<file path="src/rtl/fuzz_iteration_ctrl.sv">
// Fuzz iteration controller: sequences DUT reset hold, run with stall/hang/timeout
// watchdog, outcome reporting and the host testcase-reload handshake.
module fuzz_iteration_ctrl #(
    parameter int COV_W        = 30,
    parameter int STALL_CYCLES = 10000,
    parameter int RESET_HOLD   = 16,
    parameter int ITER_W       = 32
) (
    input  logic              clock,
    input  logic              reset,
    input  logic              en_i,
    input  logic [63:0]       max_cycles_i,
    input  logic [COV_W-1:0]  cov_i,
    input  logic [63:0]       tohost_i,
    input  logic              reload_ack_i,
    output logic              dut_reset_o,
    output logic              interrupt_o,
    output logic              reload_req_o,
    output logic              done_valid_o,
    output logic [1:0]        done_status_o,
    output logic [ITER_W-1:0] iter_count_o,
    output logic [63:0]       cycle_count_o
);

    typedef enum logic [2:0] {
        S_IDLE,
        S_HOLD,
        S_RUN,
        S_IRQ,
        S_REPORT,
        S_RELOAD
    } state_t;

    localparam logic [1:0]  ST_PASS    = 2'b00;
    localparam logic [1:0]  ST_TIMEOUT = 2'b01;
    localparam logic [1:0]  ST_HANG    = 2'b10;
    localparam logic [31:0] HOLD_LAST  = 32'(RESET_HOLD - 1);
    localparam logic [31:0] STALL_IRQ  = 32'(STALL_CYCLES - 1);
    localparam logic [31:0] STALL_HANG = 32'(2 * STALL_CYCLES - 1);

    state_t            state_q, state_d;
    logic [31:0]       hold_q, hold_d;
    logic [31:0]       stall_q, stall_d;
    logic [COV_W-1:0]  pre_cov_q, pre_cov_d;
    logic [63:0]       cyc_q, cyc_d;
    logic [ITER_W-1:0] iter_q, iter_d;
    logic [1:0]        status_q, status_d;
    logic              dut_reset_q, irq_q, req_q, done_q;

    logic              cov_chg, pass, tmo, running_q, running_d;
    logic [31:0]       stall_inc;

    // Only bit 0 of tohost carries meaning here.
    logic              unused_tohost;
    assign unused_tohost = ^tohost_i[63:1];

    assign cov_chg   = (cov_i != pre_cov_q);
    assign pass      = tohost_i[0];
    assign tmo       = (max_cycles_i != 64'd0) && (cyc_q >= max_cycles_i);
    assign stall_inc = (stall_q == '1) ? stall_q : stall_q + 32'd1;
    assign running_q = (state_q == S_RUN) || (state_q == S_IRQ);
    assign running_d = (state_d == S_RUN) || (state_d == S_IRQ);

    // Next-state and counter update logic.
    always_comb begin
        state_d   = state_q;
        hold_d    = hold_q;
        stall_d   = stall_q;
        pre_cov_d = pre_cov_q;
        cyc_d     = cyc_q;
        iter_d    = iter_q;
        status_d  = status_q;

        case (state_q)
            S_IDLE: begin
                if (en_i) begin
                    state_d = S_HOLD;
                    hold_d  = 32'd0;
                end
            end
            S_HOLD: begin
                if (hold_q == HOLD_LAST) begin
                    state_d   = S_RUN;
                    cyc_d     = 64'd0;
                    stall_d   = 32'd0;
                    pre_cov_d = cov_i;
                end else begin
                    hold_d = hold_q + 32'd1;
                end
            end
            S_RUN, S_IRQ: begin
                if (cov_chg) begin
                    pre_cov_d = cov_i;
                    stall_d   = 32'd0;
                end else begin
                    stall_d = stall_inc;
                end
                if (pass) begin
                    state_d  = S_REPORT;
                    status_d = ST_PASS;
                end else if (tmo) begin
                    state_d  = S_REPORT;
                    status_d = ST_TIMEOUT;
                end else if (state_q == S_RUN) begin
                    if (!cov_chg && stall_q == STALL_IRQ) state_d = S_IRQ;
                end else if (cov_chg) begin
                    state_d = S_RUN;
                end else if (stall_q == STALL_HANG) begin
                    state_d  = S_REPORT;
                    status_d = ST_HANG;
                end
            end
            S_REPORT: begin
                state_d = en_i ? S_RELOAD : S_IDLE;
            end
            S_RELOAD: begin
                if (reload_ack_i) begin
                    state_d = S_HOLD;
                    hold_d  = 32'd0;
                end
            end
            default: state_d = S_IDLE;
        endcase

        // The run counter freezes on the cycle the outcome is decided, so the
        // reported count is the count at which the condition was seen.
        if (running_q && running_d) cyc_d = cyc_q + 64'd1;
        if (state_d == S_REPORT)    iter_d = iter_q + 1'b1;
    end

    // State, counters and registered outputs decoded from the next state.
    always_ff @(posedge clock) begin
        if (reset) begin
            state_q     <= S_IDLE;
            hold_q      <= 32'd0;
            stall_q     <= 32'd0;
            pre_cov_q   <= '0;
            cyc_q       <= 64'd0;
            iter_q      <= '0;
            status_q    <= ST_PASS;
            dut_reset_q <= 1'b1;
            irq_q       <= 1'b0;
            req_q       <= 1'b0;
            done_q      <= 1'b0;
        end else begin
            state_q     <= state_d;
            hold_q      <= hold_d;
            stall_q     <= stall_d;
            pre_cov_q   <= pre_cov_d;
            cyc_q       <= cyc_d;
            iter_q      <= iter_d;
            status_q    <= status_d;
            dut_reset_q <= !running_d;
            irq_q       <= (state_d == S_IRQ);
            req_q       <= (state_d == S_RELOAD);
            done_q      <= (state_d == S_REPORT);
        end
    end

    assign dut_reset_o   = dut_reset_q;
    assign interrupt_o   = irq_q;
    assign reload_req_o  = req_q;
    assign done_valid_o  = done_q;
    assign done_status_o = status_q;
    assign iter_count_o  = iter_q;
    assign cycle_count_o = cyc_q;

endmodule

</file>
<file path="config.mk">
export PLATFORM = ihp-sg13g2
export DESIGN_NAME = fuzz_iteration_ctrl
export DESIGN_NICKNAME = d
export VERILOG_FILES = /design/src/rtl/fuzz_iteration_ctrl.sv
export SDC_FILE = /design/constraint.sdc
export NUM_CORES = 1
export LEC_CHECK = 0
export ABC_AREA = 1
export BUFFER_PORTS_ARGS = -buffer_cell sg13g2_buf_4
export CAP_MARGIN = 10
export CORE_MARGIN = 20
export CORE_UTILIZATION = 40
export CTS_CLUSTER_SIZE = 4
export DETAILED_ROUTE_END_ITERATION = 6
export HOLD_SLACK_MARGIN = 0.08
export PLACE_DENSITY_LB_ADDON = 0.15
export SYNTH_ARGS = -nofsm -noshare
export SYNTH_HDL_FRONTEND = slang
export SYNTH_SLANG_ARGS = --single-unit
</file>
<file path="constraint.sdc">
create_clock -name clock -period 4.98 [get_ports clock]
set_clock_uncertainty 0.2 [all_clocks]
set_input_delay 0 -clock clock [delete_from_list [all_inputs] [get_ports clock]]
set_output_delay 0 -clock clock [all_outputs]
set_load 0.005 [all_outputs]
</file>
==> metrics <==
status complete, but fails checks; failing checks fanout limit; ant diodes 0; pre-CTS setup slack 1.48 ns; multiplexer share of the synthesized area 0%; VDD IR max 18.4 mV; GRT Resource Usage Total 9.11%; first-pass GRT wire length roughly 84000 µm; fin cells 2246; register area share after synthesis 43.3%; Crit Path Category register to register; Reg clk slew, reported paths 0.03 ns; hold_buf cts 77; vias in the first global route 12600; RSZ-0062 raised after global routing no; Clock Sinks 199; number of H-tree levels 5; drc violations 0; slowest CP cell buf_1; most frequent CP cell nand2_1; critical path endpoint category register; crit share post-route 71.0%; fill count 3267; Lkg Pwr 1780 nW; hpwl dp 42500 µm; Critical Path RT about 5 ns; HP Class register to register; Fmax 283 MHz; Simple-Gate Fraction of Synth Area 31.2%; nets@finish 2403; Initial DRC Count 635; unique cell type count in the Yosys netlist 32; Core Rows 62; Setup-failing EPs final 0; Core Box Area ~56000 µm²; PwrDens 132 nW/µm²; CTS root buffer buf_8; mapped cell area 22500 µm²; Final Hold Viols 0; Clock Path Buffers 3; TritonCTS clock tree done; pin count of the biggest net entering global routing 17; n_taps 0; share of layout cells above drive strength 1 about 13%; WP data arrival 3.57 ns; # IOs approximately 260; Post-CTS Setup Bufs 0; Placed Cells 2113; Syn Area/Cell 13.2 µm²; Initial Util 40.6%; drt first pass iters 4; Post-DRT Antenna Nets 0; Placed Instance Area about 27000 µm²; Die Y 277 µm; CP max stage delay ~0.22 ns; P&R area growth vs syn 30.9%; Max Cap Viol 0; Final Wtd Congestion between 0.5 and 0.6; Final Slew Violations 0; Slew @ Worst Pin 0.511 ns; Worst-Skew Late Latency 0.38 ns; antenna violations before repair 0; TritonCTS Buffers 49; register bit total from synthesis 199; XOR/XNOR share of the synthesized area 3.03%; post-CTS resize count 0; port buffer count 200; final WL 53600 µm; grt total ovfl 0; top_reg_cell synth dfrbpq_1; Max Fanout on Critical Path 8; Post-Route Utilization 53.1%; max-fanout violation count 1; width of the chip ~280 µm; largest family of logic cells by synthesized area simple AND/OR/NAND/NOR gates; DR vias 12500; vias per cell roughly 5.6; die area slightly below 80000 µm²; fin crit period 3.53 ns; startpoint types register; Final WS setup about 1.4 ns; DR WL/cell between 20 and 25 µm; Rel. slew slack 79.6%; Cells after Synth 1713; setup_tns 0 ns; design area 29500 µm²; yosys warns 1; post-synthesis compound-gate area fraction between 10% and 20%
==> per-layer routing <==
| metal | vias up | global-route usage (%) | wire (µm) |
|---|---|---|---|
| Metal1 | 6672 | - | - |
| Metal2 | 5581 | 21.7 | 27600 |
| Metal3 | 234 | 15.3 | 24700 |
| Metal4 | 2 | 0.123 | 1330 |
| Metal5 | - | 0 | 44 |
==> flip-flops by register name, indices dropped and copies added (netlist names) <==
| register | count |
|---|---|
| cycle_count_o | 64 |
| done_status_o | 2 |
| done_valid_o | 1 |
| dut_reset_o | 1 |
| hold_q | 32 |
| interrupt_o | 1 |
| iter_count_o | 32 |
| pre_cov_q | 30 |
| reload_req_o | 1 |
| stall_q | 32 |
| state_q | 3 |
==> metrics by stage <==
stage | hold slack, ns | power (mW)
4_1_cts | 0.0889 | 3.92
3_5_place_dp | 0.0185 | 2.41
2_1_floorplan | -0.0590 | 2.32
5_1_grt | 0.108 | 4.01
3_3_place_gp | 0.0115 | 2.40
6_report | 0.0886 | 3.90
==> layout make-up <==
type	count	area (µm²)	area share, %
Clock buffer	49	1500	5.10
Clock inverter	7	38.1	0.129
Inverter	282	1540	5.22
Multi-Input combinational cell	1163	10600	35.8
Sequential cell	199	9750	33.0
Tie cell	199	1440	4.90
Timing Repair Buffer	347	4670	15.8
==> worst max-delay path: cells and delay by family, from the launching register on <==
kind / cells / cell delay, ns
DFF: 1 / 0.21
buffers and inverters: 3 / 0.49
AOI/OAI and AO/OA: 1 / 0.09
and+or+nand+nor: 22 / 2.39
==> cell usage after synthesis (all sizes together) (17+ instances only) <==
library cell,count,area [µm²]
nand2,281,2080
o21ai,75,680
nor4,46,512
inv,282,1540
a22oi,58,629
a21oi,154,1400
nor3,99,963
nand4,47,512
nand2b,21,191
nand3,86,780
nand3b,17,216
xnor2,40,581
dfrbpq,199,9750
nor2b,37,350
nor2,166,1220
buf,68,688
==> worst paths after layout <==
path	start	endpoint	slack, ns	depth (start not counted)
worst max-delay path	stall_q[0]	stall_q[2]	1.45	26
worst min-delay path	hold_q[31]	hold_q[31]	0.09	1
worst max register to register	stall_q[0]	stall_q[2]	1.45	26
worst min register to register	hold_q[31]	hold_q[31]	0.09	1
==> cell usage in the layout, fill, tap and decap left out, drive strengths merged <==
| master | Yosys | layout |
|---|---|---|
| buf | 68 | 319 |
| inv | 282 | 289 |
| nand2 | 281 | 281 |
| dfrbpq | 199 | 199 |
| tiehi | 1 | 199 |
| nor2 | 166 | 166 |
| a21oi | 154 | 154 |
| nor3 | 99 | 99 |
| nand3 | 86 | 86 |
| dlygate4sd3 | 0 | 77 |
| o21ai | 75 | 75 |
| a22oi | 58 | 58 |
| nand4 | 47 | 47 |
| nor4 | 46 | 46 |
| xnor2 | 40 | 40 |
| nor2b | 37 | 37 |
| nand2b | 21 | 21 |
| nand3b | 17 | 17 |
| and2 | 9 | 9 |
| a221oi | 8 | 8 |
| xor2 | 7 | 7 |
| and3 | 6 | 6 |
| or2 | 3 | 3 |
| and4 | 2 | 2 |
| a21o | 1 | 1 |
==> cell families after synthesis <==
family	count (synthesis)
buffers and inverters	350
AO/OA/AOI/OAI	296
other	1
XOR/XNOR	47
AND/OR/NAND/NOR	820
flip-flops	199
==> where the power goes <==
group          total [mW]  internal [mW]  switching [mW]
logic               0.225          0.106           0.119
clock network        1.47          0.958           0.510
registers            2.20           2.19         0.00934
(Power assumes the default switching activity.)
